--- config.mk ---
export PLATFORM = asap7
export DESIGN_NAME = bcd_share_ctrl
export DESIGN_NICKNAME = d
export VERILOG_FILES = /design/src/rtl/bcd_share_ctrl.sv
export SDC_FILE = /design/constraint.sdc
export NUM_CORES = 1
export LEC_CHECK = 0
export ABC_CLOCK_PERIOD_IN_PS = 630
export BUFFER_PORTS_ARGS = -buffer_cell BUFx2_ASAP7_75t_R
export CORE_AREA = 1 1 9.7 9.9
export CORNER = WC
export DETAILED_ROUTE_END_ITERATION = 12
export DIE_AREA = 0 0 10.7 10.9
export PLACE_DENSITY = 0.88
export SYNTH_ARGS = -nofsm -noshare
export SYNTH_HDL_FRONTEND = slang
export SYNTH_SLANG_ARGS = --single-unit
export TNS_END_PERCENT = 10
--- constraint.sdc ---
# times in ps, capacitances in fF
create_clock -name clk -period 630 [get_ports clk]
set_input_delay 189 -clock clk [delete_from_list [all_inputs] [get_ports clk]]
set_output_delay 189 -clock clk [all_outputs]
set_load 2 [all_outputs]
--- src/rtl/bcd_share_ctrl.sv ---
// Shared sequential binary-to-BCD converter for the minute and second display channels.
// Optional macro BCD_SHARE_FAST_EN: two correct-then-shift steps per SHIFT cycle.
module bcd_share_ctrl #(
  parameter int IN_W  = 8,
  parameter int OUT_W = 12
) (
  input  logic             clk,
  input  logic             rst,
  input  logic             req_m,
  input  logic [IN_W-1:0]  bin_m,
  output logic             ack_m,
  output logic [OUT_W-1:0] dout_m,
  input  logic             req_s,
  input  logic [IN_W-1:0]  bin_s,
  output logic             ack_s,
  output logic [OUT_W-1:0] dout_s,
  output logic             busy
);

  localparam int NIB = OUT_W / 4;
`ifdef BCD_SHARE_FAST_EN
  localparam int STEPS = IN_W / 2;
`else
  localparam int STEPS = IN_W;
`endif
  localparam int CNT_W = $clog2(STEPS + 1);
  localparam int W_W   = OUT_W + IN_W;

  typedef enum logic [1:0] {IDLE, SHIFT, DONE} state_t;

  state_t             state_q, state_d;
  logic [OUT_W-1:0]   acc_q, acc_d;
  logic [IN_W-1:0]    sreg_q, sreg_d;
  logic [CNT_W-1:0]   cnt_q, cnt_d;
  logic               chan_q, chan_d;   // 0 = minute, 1 = second
  logic               rr_q, rr_d;       // 1 = seconds win the next tie
  logic [OUT_W-1:0]   dout_m_q, dout_m_d, dout_s_q, dout_s_d;
  logic               ack_m_q, ack_m_d, ack_s_q, ack_s_d;
  logic               busy_q, busy_d;
  logic [W_W-1:0]     step1, step;
  logic               grant_s;

  // Every nibble is corrected from its own pre-shift value, then {acc, sreg} shifts left.
  function automatic logic [W_W-1:0] dabble_step(input logic [W_W-1:0] v);
    logic [W_W-1:0] t;
    t = v;
    for (int i = 0; i < NIB; i++) begin
      if (t[IN_W+4*i +: 4] > 4'd4)
        t[IN_W+4*i +: 4] = t[IN_W+4*i +: 4] + 4'd3;
    end
    return {t[W_W-2:0], 1'b0};
  endfunction

  always_comb begin
    state_d  = state_q;
    acc_d    = acc_q;
    sreg_d   = sreg_q;
    cnt_d    = cnt_q;
    chan_d   = chan_q;
    rr_d     = rr_q;
    dout_m_d = dout_m_q;
    dout_s_d = dout_s_q;
    ack_m_d  = 1'b0;
    ack_s_d  = 1'b0;
    grant_s  = req_s && (!req_m || rr_q);
    step1    = dabble_step({acc_q, sreg_q});
`ifdef BCD_SHARE_FAST_EN
    step     = dabble_step(step1);
`else
    step     = step1;
`endif
    case (state_q)
      IDLE: begin
        if (req_m || req_s) begin
          chan_d  = grant_s;
          sreg_d  = grant_s ? bin_s : bin_m;
          acc_d   = '0;
          cnt_d   = '0;
          state_d = SHIFT;
        end
      end
      SHIFT: begin
        {acc_d, sreg_d} = step;
        cnt_d = cnt_q + CNT_W'(1);
        if (cnt_q == CNT_W'(STEPS - 1))
          state_d = DONE;
      end
      DONE: begin
        if (chan_q) begin
          dout_s_d = acc_q;
          ack_s_d  = 1'b1;
        end else begin
          dout_m_d = acc_q;
          ack_m_d  = 1'b1;
        end
        rr_d    = ~chan_q;
        state_d = IDLE;
      end
      default: state_d = IDLE;
    endcase
    busy_d = (state_d != IDLE);
  end

  always_ff @(posedge clk or posedge rst) begin
    if (rst) begin
      state_q  <= IDLE;
      acc_q    <= '0;
      sreg_q   <= '0;
      cnt_q    <= '0;
      chan_q   <= 1'b0;
      rr_q     <= 1'b0;
      dout_m_q <= '0;
      dout_s_q <= '0;
      ack_m_q  <= 1'b0;
      ack_s_q  <= 1'b0;
      busy_q   <= 1'b0;
    end else begin
      state_q  <= state_d;
      acc_q    <= acc_d;
      sreg_q   <= sreg_d;
      cnt_q    <= cnt_d;
      chan_q   <= chan_d;
      rr_q     <= rr_d;
      dout_m_q <= dout_m_d;
      dout_s_q <= dout_s_d;
      ack_m_q  <= ack_m_d;
      ack_s_q  <= ack_s_d;
      busy_q   <= busy_d;
    end
  end

  assign ack_m  = ack_m_q;
  assign ack_s  = ack_s_q;
  assign dout_m = dout_m_q;
  assign dout_s = dout_s_q;
  assign busy   = busy_q;

endmodule

==> metrics, run 1 <==
run status=finished, final reports clean; Via Count=~2600; io pins=47; Die Ht=about 11 um; Syn Area/Cell=~0.15 um^2; HP Class=flop to flop; 1st-pass router iterations=3; Setup CP Type=flop to primary output; Max-slew headroom=~45%; routed len/inst=~1.5 um; P&R area growth vs syn=14.8%; total track usage=7.01%; Total Power=approximately 0.33 mW; R2R Path Start=state_q[1]; pin count of the biggest net entering global routing=37; clk slew on worst S/H paths=74 ps; highest clock rate=between 2 and 2.5 GHz; ANT cells=0; Clock Path Buffers=2; RePlAce Congestion=0.523; final setup fails=0; post-cts sizing count=0; # DRC=0; setup tns final=0 ps; critical path arrival=between 200 and 300 ps; Worst Setup Start Kind=flop; CP cell instances=INVx1 > BUFx2; Inserted Clock Buffers=5; Fin. Hold Viols=0; postcts setup bufs=0; Worst EP required=roughly 440 ps; share of cells above drive strength 1=~30%; Starting Density=a little over half; synth warn=1; CP Capture Type=primary output; port buffer count=46; grt ovf=0; FP Rows=32; total wire length=between 600 and 700 um; most frequent cells in the layout=DFFASRHQNx1, TIEHIx1, BUFx2; final-stage net count=~380; root buf cell=BUFx2; CTS tree=built; HPWL reported at the end of detailed placement=between 400 and 500 um; Fin Clk Skew=roughly 10 ps; worst reg2reg path depth=4; slowest CP cell=DFFASRHQNx1; 1st-iter DRT viols=52; Mapped Cells=approximately 270; Fillers=roughly 400; final std cells w/o fill=~420; buffer and inverter count on the worst path=2; VDD IR max=2.19 mV; sequential area share after synthesis=between 50% and 60%; mapped cell area=around 40 um^2; Inst Count DP=approximately 420; number of global-route vias before repair=roughly 2400; max-cap viol count=0; CP top delay family=flip-flops; Max Slew Vio Count=0; clk sinks=between 50 and 60; Core Region=approximately 75 um^2; hold buffer count at CTS=0; Tcrit/Tclk final=approximately 70%; Worst-Margin Slew=approximately 180 ps; Antenna Violating Nets Remaining=0; die width=~11 um; vias per inst=6.10; fin crit period=between 400 and 500 ps; final core occ=approximately 62%; RSZ-0062 raised after global routing=no; Die Area=around 120 um^2; CP endpoint=dout_m[7]; reg2reg end=dout_s[3]; Skew-Pair Late Insertion Delay=between 80 and 90 ps; Max stage delay on crit path=a little over 100 ps; #FFs+latches synth=between 50 and 60; power density cells=around 7000 nW/um^2; Max FO, Critical Path=2; CP startpoint=dout_m[7]; Netlist cell types=30; first-pass GRT wire length=approximately 1100 um; Pleak=418 nW; H-Tree Depth=2; Worst path depth=2; reg2reg setup slack=about 230 ps
## flip-flops by register name (all words and copies together) (netlist names)
signal   count
acc_q       12
ack_m        1
ack_s        1
busy         1
chan_q       1
cnt_q        4
dout_m      12
dout_s      12
rr_q         1
sreg_q       8
state_q      2
## Yosys cell counts, drive strengths merged
master / count / share of area [%]
OA21: 34 / 8.6
AOI22: 6 / 2.2
AND3: 13 / 2.8
OA22: 1 / 0.36
AND2: 2 / 0.43
OAI21: 5 / 1.4
AOI21: 3 / 0.87
AND4: 2 / 0.51
NAND3: 1 / 0.40
OR3: 4 / 0.87
AO32: 5 / 1.4
INV: 43 / 4.8
AO21: 19 / 4.1
TIEHI: 1 / 0.11
XNOR2: 2 / 0.79
BUF: 28 / 6.3
OR2: 1 / 0.22
AO22: 1 / 0.33
NOR2: 4 / 0.87
OA211: 3 / 0.87
DFFASRHQN: 55 / 52
OAI22: 7 / 2.5
NAND2: 34 / 7.5
## routing by layer
metal	share of wire, %	global-route usage (%)	vias to the layer above	wire (um)
M1	-	-	995	-
M2	35	15.8	1413	220
M3	51	14.1	151	326
M4	12	2.98	15	76
M5	1.6	1.52	0	10
M6	0	0	0	0
M7	0	0	-	0
## through the flow
stage | instance area (um^2) | hold WS [ps] | setup slack [ps]
final | 46.3 | 82.7 | 191
after global routing | 46.3 | 83.5 | 172
after floorplan | 42.7 | 79.3 | 175
after CTS | 46.3 | 82.1 | 187
after detailed placement | 45.8 | 84.8 | 136
after global placement | 45.8 | 83.5 | 139
## worst min path at each step
| stage | start | endpoint | depth (start not counted) |
|---|---|---|---|
| CTS | sreg_q[7] | acc_q[0] | 1 |
| finish | sreg_q[7] | acc_q[0] | 1 |
| global route | sreg_q[7] | acc_q[0] | 1 |
| floorplan | sreg_q[7] | acc_q[0] | 1 |
| detailed placement | sreg_q[7] | acc_q[0] | 1 |
| global placement | sreg_q[7] | acc_q[0] | 1 |
## final cells by class
class	count	area, um^2	share of cell area (%)
Multi-Input combinational cell	147	15.0	32.3
Inverter	43	1.95	4.22
Clock inverter	2	0.160	0.346
Tap cell	64	1.87	4.03
Tie cell	55	2.41	5.19
Timing Repair Buffer	51	3.75	8.09
Clock buffer	5	0.365	0.787
Sequential cell	55	20.8	45.0
## power breakdown
group / total [mW] / switching [mW] / internal (mW)
registers: 0.146 / 0.0309 / 0.115
clock network: 0.0324 / 0.0246 / 0.00777
logic: 0.147 / 0.0697 / 0.0768
## logic make-up after synthesis
family,Yosys count,synth area share [%]
compound gates,84,22.7
xor+xnor,2,0.795
simple gates,61,13.6
flops,55,51.6
buf+inv,71,11.1
other cells,1,0.108
(Power assumes the default switching activity.)
==> run 2: changes to the inputs <==
==> config.mk (replaced) <==
export PLATFORM = asap7
export DESIGN_NAME = bcd_share_ctrl
export DESIGN_NICKNAME = d
export VERILOG_FILES = /design/src/rtl/bcd_share_ctrl.sv
export SDC_FILE = /design/constraint.sdc
export NUM_CORES = 1
export LEC_CHECK = 0
export ABC_AREA = 1
export ABC_CLOCK_PERIOD_IN_PS = 355
export BUFFER_PORTS_ARGS = -buffer_cell BUFx2_ASAP7_75t_R
export CORE_AREA = 1 1 10.3 10.5
export CORNER = WC
export DETAILED_ROUTE_END_ITERATION = 12
export DIE_AREA = 0 0 11.3 11.5
export PLACE_DENSITY = 0.87
export SYNTH_ARGS = -nofsm -noshare
export SYNTH_HDL_FRONTEND = slang
export SYNTH_SLANG_ARGS = --single-unit
export TNS_END_PERCENT = 10
==> constraint.sdc (replaced) <==
# times in ps, capacitances in fF
create_clock -name clk -period 355 [get_ports clk]
set_input_delay 106.5 -clock clk [delete_from_list [all_inputs] [get_ports clk]]
set_output_delay 106.5 -clock clk [all_outputs]
set_load 2 [all_outputs]
==> run 2 against run 1 <==
- the flow now finishes with violations (setup timing)
- worst hold slack worse by 49 ps
- sequential power is 87% higher
- critical path depth stayed put
- area after synthesis rose by 7.7%
- register-to-register slack worse by 220 ps
- first-iteration DRC count is 17% higher
- wire length up 21%
- global-route usage increased by 0.63 points
- clock skew fell by 0.39 ps
- critical path type unchanged
- largest cell class unchanged
==> metrics, run 2 <==
run status=finished with violations; failing checks=setup timing; Via Count=2976; R2R Path Start=state_q[0]; post-synthesis adder-cell area fraction=0%; 1st-iter DRT viols=61; die width=about 11 um; Inst Count DP=a little under 500; net load switching power=approximately 0.3 mW; Netlist cell types=22; Compound-Gate Fraction of Synth Area=23.0%; CP cell instances=INVx1 > BUFx3; grt ovf=0; P&R area growth vs syn=25.5%; VDD IR max=between 4 and 5 mV; Comb power frac=between 50% and 60%; setup tns final=-57.4 ps; hold buffer count at CTS=0; Total Power=around 0.76 mW; switch share=about two fifths; highest clock rate=2.76 GHz; Die Area=roughly 130 um^2; Core Region=84.8 um^2; Mapped Cells=318; critical path arrival=256 ps; first-pass GRT wire length=1310 um; commonest non-fill, non-tap cell in the layout=INVx1; Hold Worst Slack=about 33 ps; Syn Area/Cell=roughly 0.14 um^2; Inserted Clock Buffers=5; 1st-pass router iterations=2; Worst EP required=approximately 250 ps; main combinational cell family by area after synthesis=compound AO/OA/AOI/OAI gates; CP startpoint=dout_m[5]; Fin. Hold Viols=0; pin count of the biggest net entering global routing=26; Tcrit/Tclk final=102%; Max Slew Vio Count=0; CTS tree=built; FP Rows=34; Worst Setup Start Kind=flop; synth cell count leaders=INVx1, DFFASRHQNx1, NOR2x1, AO21x1, AOI21x1; power density cells=approximately 14000 nW/um^2; final-stage net count=between 400 and 500; routed len/inst=approximately 1.5 um; synth warn=1; share of synthesized flip-flops with an asynchronous set or reset=100%; most frequent cells in the layout=INVx1, DFFASRHQNx1, TIEHIx1; worst reg2reg path depth=5; port buffer count=46; pre-CTS setup slack=a little over 20 ps; root buf cell=BUFx2; clk slew on worst S/H paths=~79 ps; Setup WS post-layout=-7.66 ps; Max FO, Critical Path=2; total track usage=between 7 and 8%; Starting Density=between 50% and 60%; Worst-Margin Slew=between 100 and 150 ps; clk sinks=55; io pins=47; buffer and inverter count on the worst path=2; routed wl M3=between 300 and 400 um; M2 WL=270 um; sequential area share after synthesis=48.0%; mapped cell area=approximately 43 um^2; cell taking the most area after synthesis=DFFASRHQNx1; power share of the clock group=about 9.0%; Antenna Violating Nets Remaining=0; Fillers=about 420; vias per inst=between 5 and 6; routed length on M4=slightly below 90 um; CP Capture Type=primary output; ANT cells=0; area share of xor/xnor cells in the synthesized design=under 10%; slowest CP cell=DFFASRHQNx1; #FFs+latches synth=between 50 and 60; CP top delay family=flip-flops; share of cells above drive strength 1=approximately a quarter; Max-slew headroom=between 50% and 60%; Setup CP Type=flop to primary output; RSZ-0062 raised after global routing=yes; Clock Path Buffers=2; total wire length=about 770 um; Worst path depth=2; HP Class=primary input to async pin; H-Tree Depth=2; Synth area leaders=DFFASRHQNx1, NOR2x1, AOI21x1; final setup fails=23; max-cap viol count=0; number of global-route vias before repair=roughly 2900; Yosys top cell area share=48.0%; Seq pwr share=35.7%; RePlAce Congestion=0.525; Internal Power=0.457 mW; Max stage delay on crit path=approximately 120 ps; Pleak=approximately 520 nW; Die Ht=between 10 and 15 um; Skew-Pair Late Insertion Delay=approximately 90 ps; fin crit period=363 ps; HPWL reported at the end of detailed placement=between 500 and 600 um; # DRC=0; final std cells w/o fill=520; Primary FF master, synth=DFFASRHQNx1; Fin Clk Skew=approximately 9.4 ps; Simple-Gate Fraction of Synth Area=approximately 17%; top-count cell post-synth=INVx1
-- run 2: cell count changes after synthesis, moves of 13 or more --
| cell | change |
|---|---|
| AO21x1 | +15 |
| OA21x2 | -31 |
| OAI21x1 | +14 |
| NOR2x1 | +41 |
| INVx1 | +25 |
| NAND2x1 | -13 |
| AOI21x1 | +23 |
-- run 2: layout make-up --
cell class / count / area [um^2] / area share, %
flip-flops and latches: 55 / 20.8 / 38.2
multi-input cells: 178 / 18.2 / 33.3
clock buffers: 6 / 0.539 / 0.989
well taps: 68 / 1.98 / 3.63
inverters: 69 / 3.08 / 5.64
repair buffers: 87 / 7.35 / 13.5
tie cells: 55 / 2.41 / 4.41
clock inverters: 2 / 0.190 / 0.347
-- run 2: routing by layer --
layer	global-route usage (%)	part of all wire, %	vias to the layer above
M3	15.8	52	162
M1	-	-	1185
M4	3.00	11	10
M5	1.49	1.2	0
M7	0	0	-
M6	0	0	0
M2	17.1	35	1619
-- run 2: power groups by stage --
stage / Clock [mW] / Sequential, mW / Combinational [mW]
final: 0.0689 / 0.273 / 0.422
after global placement: 0 / 0.281 / 0.369
after global routing: 0.0725 / 0.278 / 0.445
after CTS: 0.0685 / 0.273 / 0.422
after floorplan: 0 / 0.271 / 0.312
after detailed placement: 0 / 0.283 / 0.377
-- run 2: worst register-to-register path: stages (launching register included) --
cell         delay, ps
DFFASRHQNx1        140
NAND2x1             58
NOR2x2              28
BUFx6f              48
NOR2x1              24
AO21x1              26
-- run 2: cell families after synthesis --
family,after synthesis
AND/OR/NAND/NOR,82
flip-flops,55
XOR/XNOR,5
other,1
AO/OA/AOI/OAI,91
buffers and inverters,84
-- run 2: stage by stage --
step	utilization, %	area [um^2]
2_1_floorplan	-	45.8
3_3_place_gp	61.2	51.8
3_5_place_dp	61.2	51.8
4_1_cts	64.2	54.5
5_1_grt	64.4	54.6
6_report	64.4	54.6
-- run 2: path summary, 6_finish.rpt --
check                      slack, ps        end
min in group clk                  34  sreg_q[0]
max                               -8  dout_m[5]
max in group asynchronous        212  sreg_q[7]
max reg2reg                        7  dout_s[9]
min                               33  acc_q[10]
min reg2reg                       80   acc_q[0]
-- run 2: what timing repair did --
item	in CTS	in global routing
setup buffers	21	1
endpoints found under the hold margin	0	0
resized for setup	24	3
setup endpoints to repair	24	27
gates cloned	0	0
==> run 3: changes to the inputs <==
--- a/config.mk
+++ b/config.mk
@@ -5,13 +5,12 @@
 export SDC_FILE = /design/constraint.sdc
 export NUM_CORES = 1
 export LEC_CHECK = 0
-export ABC_AREA = 1
 export ABC_CLOCK_PERIOD_IN_PS = 355
 export BUFFER_PORTS_ARGS = -buffer_cell BUFx2_ASAP7_75t_R
-export CORE_AREA = 1 1 10.3 10.5
+export CORE_AREA = 1 1 10 10.2
 export CORNER = WC
 export DETAILED_ROUTE_END_ITERATION = 12
-export DIE_AREA = 0 0 11.3 11.5
+export DIE_AREA = 0 0 11 11.2
 export PLACE_DENSITY = 0.87
 export SYNTH_ARGS = -nofsm -noshare
 export SYNTH_HDL_FRONTEND = slang
==> run 3 against run 2 <==
- the flow still finishes with violations (setup timing)
- first-iteration DRC count decreased by 1.6%
- critical path depth unchanged
- final cell count decreased by 12%
- via count decreased by 7.9%
- worst hold slack got worse by 0.89 ps
- fmax increased by 2.1%
- critical path type unchanged
- highest routed layer unchanged
==> metrics, run 3 (synthesized netlist as in run 1, its figures left out) <==
finished layout cell area=between 40 and 50 um^2; final-stage net count=~410; Pleak=510 nW; clk sinks=55; Worst EP required=approximately 250 ps; Hold Worst Slack=32.5 ps; io pins=between 40 and 50; H-Tree Depth=2; Max-slew headroom=between 50% and 60%; Most Used Layer, Global Route=M3; Fillers=384; Inst Count DP=between 400 and 500; highest clock rate=2.81 GHz; GR M2 Demand/Resource=15.0%; final core occ=between 60 and 70%; Die Ht=approximately 11 um; VDD IR max=~3.8 mV; 1st-iter DRT viols=60; M4 Track Usage GR=under 10%; Fin Clk Skew=a little under 10 ps; # DRC=0; final setup fails=1; Inserted Clock Buffers=5; Worst Setup Start Kind=flop; Max FO, Critical Path=2; RePlAce Congestion=0.516; total track usage=7.16%; port buffer count=46; hold buffer count at CTS=0; Die Area=roughly 120 um^2; CTS tree=built; run status=finished with violations; fin crit period=about 360 ps; Setup CP Type=flop to primary output; Core Region=roughly 80 um^2; P&R area growth vs syn=23.5%; failing checks=setup timing; first-pass GRT wire length=1170 um; pin count of the biggest net entering global routing=26; Fin. Hold Viols=0; clk slew on worst S/H paths=about 73 ps; grt ovf=0; critical path arrival=249 ps; share of cells above drive strength 1=between 30% and 40%; Worst-Margin Slew=132 ps; global routing usage on M3=15.6%; Clock Path Buffers=2; 1st-pass router iterations=4; final std cells w/o fill=456; power density cells=approximately 13000 nW/um^2; CP Capture Type=primary output; vias per inst=roughly 6; Via Count=~2700; max-cap viol count=0; HPWL reported at the end of detailed placement=527 um; FP Rows=33; ANT cells=0; Skew-Pair Late Insertion Delay=between 80 and 90 ps; RSZ-0062 raised after global routing=yes; Setup WS post-layout=-0.241 ps; root buf cell=BUFx2; die width=11 um; number of global-route vias before repair=between 2000 and 3000; placed inst area=47.8 um^2; Antenna Violating Nets Remaining=0; Starting Density=50.5%; Max Slew Vio Count=0; most frequent cells in the layout=DFFASRHQNx1, TIEHIx1, BUFx2; total wire length=just under 700 um; HP Class=primary input to async pin; Tcrit/Tclk final=100%; routed len/inst=1.51 um
## run 3: cell type report
cell class	instances	area (um^2)	share of cell area, %
repair buffers	82	6.84	13.7
tie cells	55	2.41	4.83
clock buffers	7	0.744	1.49
inverters	43	1.97	3.95
multi-input cells	147	15.0	30.2
flip-flops and latches	55	20.8	41.8
well taps	66	1.92	3.86
clock inverters	1	0.0729	0.146
## run 3: through the flow
stage	setup WS (ps)	power (mW)	setup TNS (ps)
detailed placement	-5.51	0.545	-5.51
CTS	-1.78	0.622	-4.66
global placement	-5.09	0.539	-5.09
global route	-14.9	0.658	-238
floorplan	-14.7	0.502	-47.2
finish	-0.241	0.633	-0.241
## run 3: repair_timing
item / 4_1_cts / 5_1_grt
setup buffers: 2 / 8
pin swaps: 0 / 0
endpoints found under the setup margin: 39 / 39
gates resized for setup: 16 / 12
## run 3: worst paths after layout
kind                       slack (ps)  startpoint        end  depth (start not counted)
max in group asynchronous         207         rst   cnt_q[0]                          3
hold reg to reg                    82   sreg_q[7]   acc_q[0]                          1
setup reg to reg                    4  state_q[1]  sreg_q[4]                          5
setup / recovery                 -0.2   dout_s[0]  dout_s[0]                          2
hold / removal                     33         rst  dout_s[1]                          2
min in group clk                   36    bin_m[0]  sreg_q[0]                          3
## run 3: metal layers
layer / wire length (um) / part of all wire, %
M6: 0 / 0
M3: 359 / 52
M2: 238 / 35
M7: 0 / 0
M4: 79 / 11
M5: 11 / 1.6
## run 3: report_power, final
part / switching, mW / internal (mW)
Sequential: 0.0500 / 0.204
Combinational: 0.139 / 0.167
Clock: 0.0434 / 0.0292
## run 3: critical path, cell delays in order, from the launching register on
cell         delay (ps)
DFFASRHQNx1         101
INVx1                26
BUFx3                33
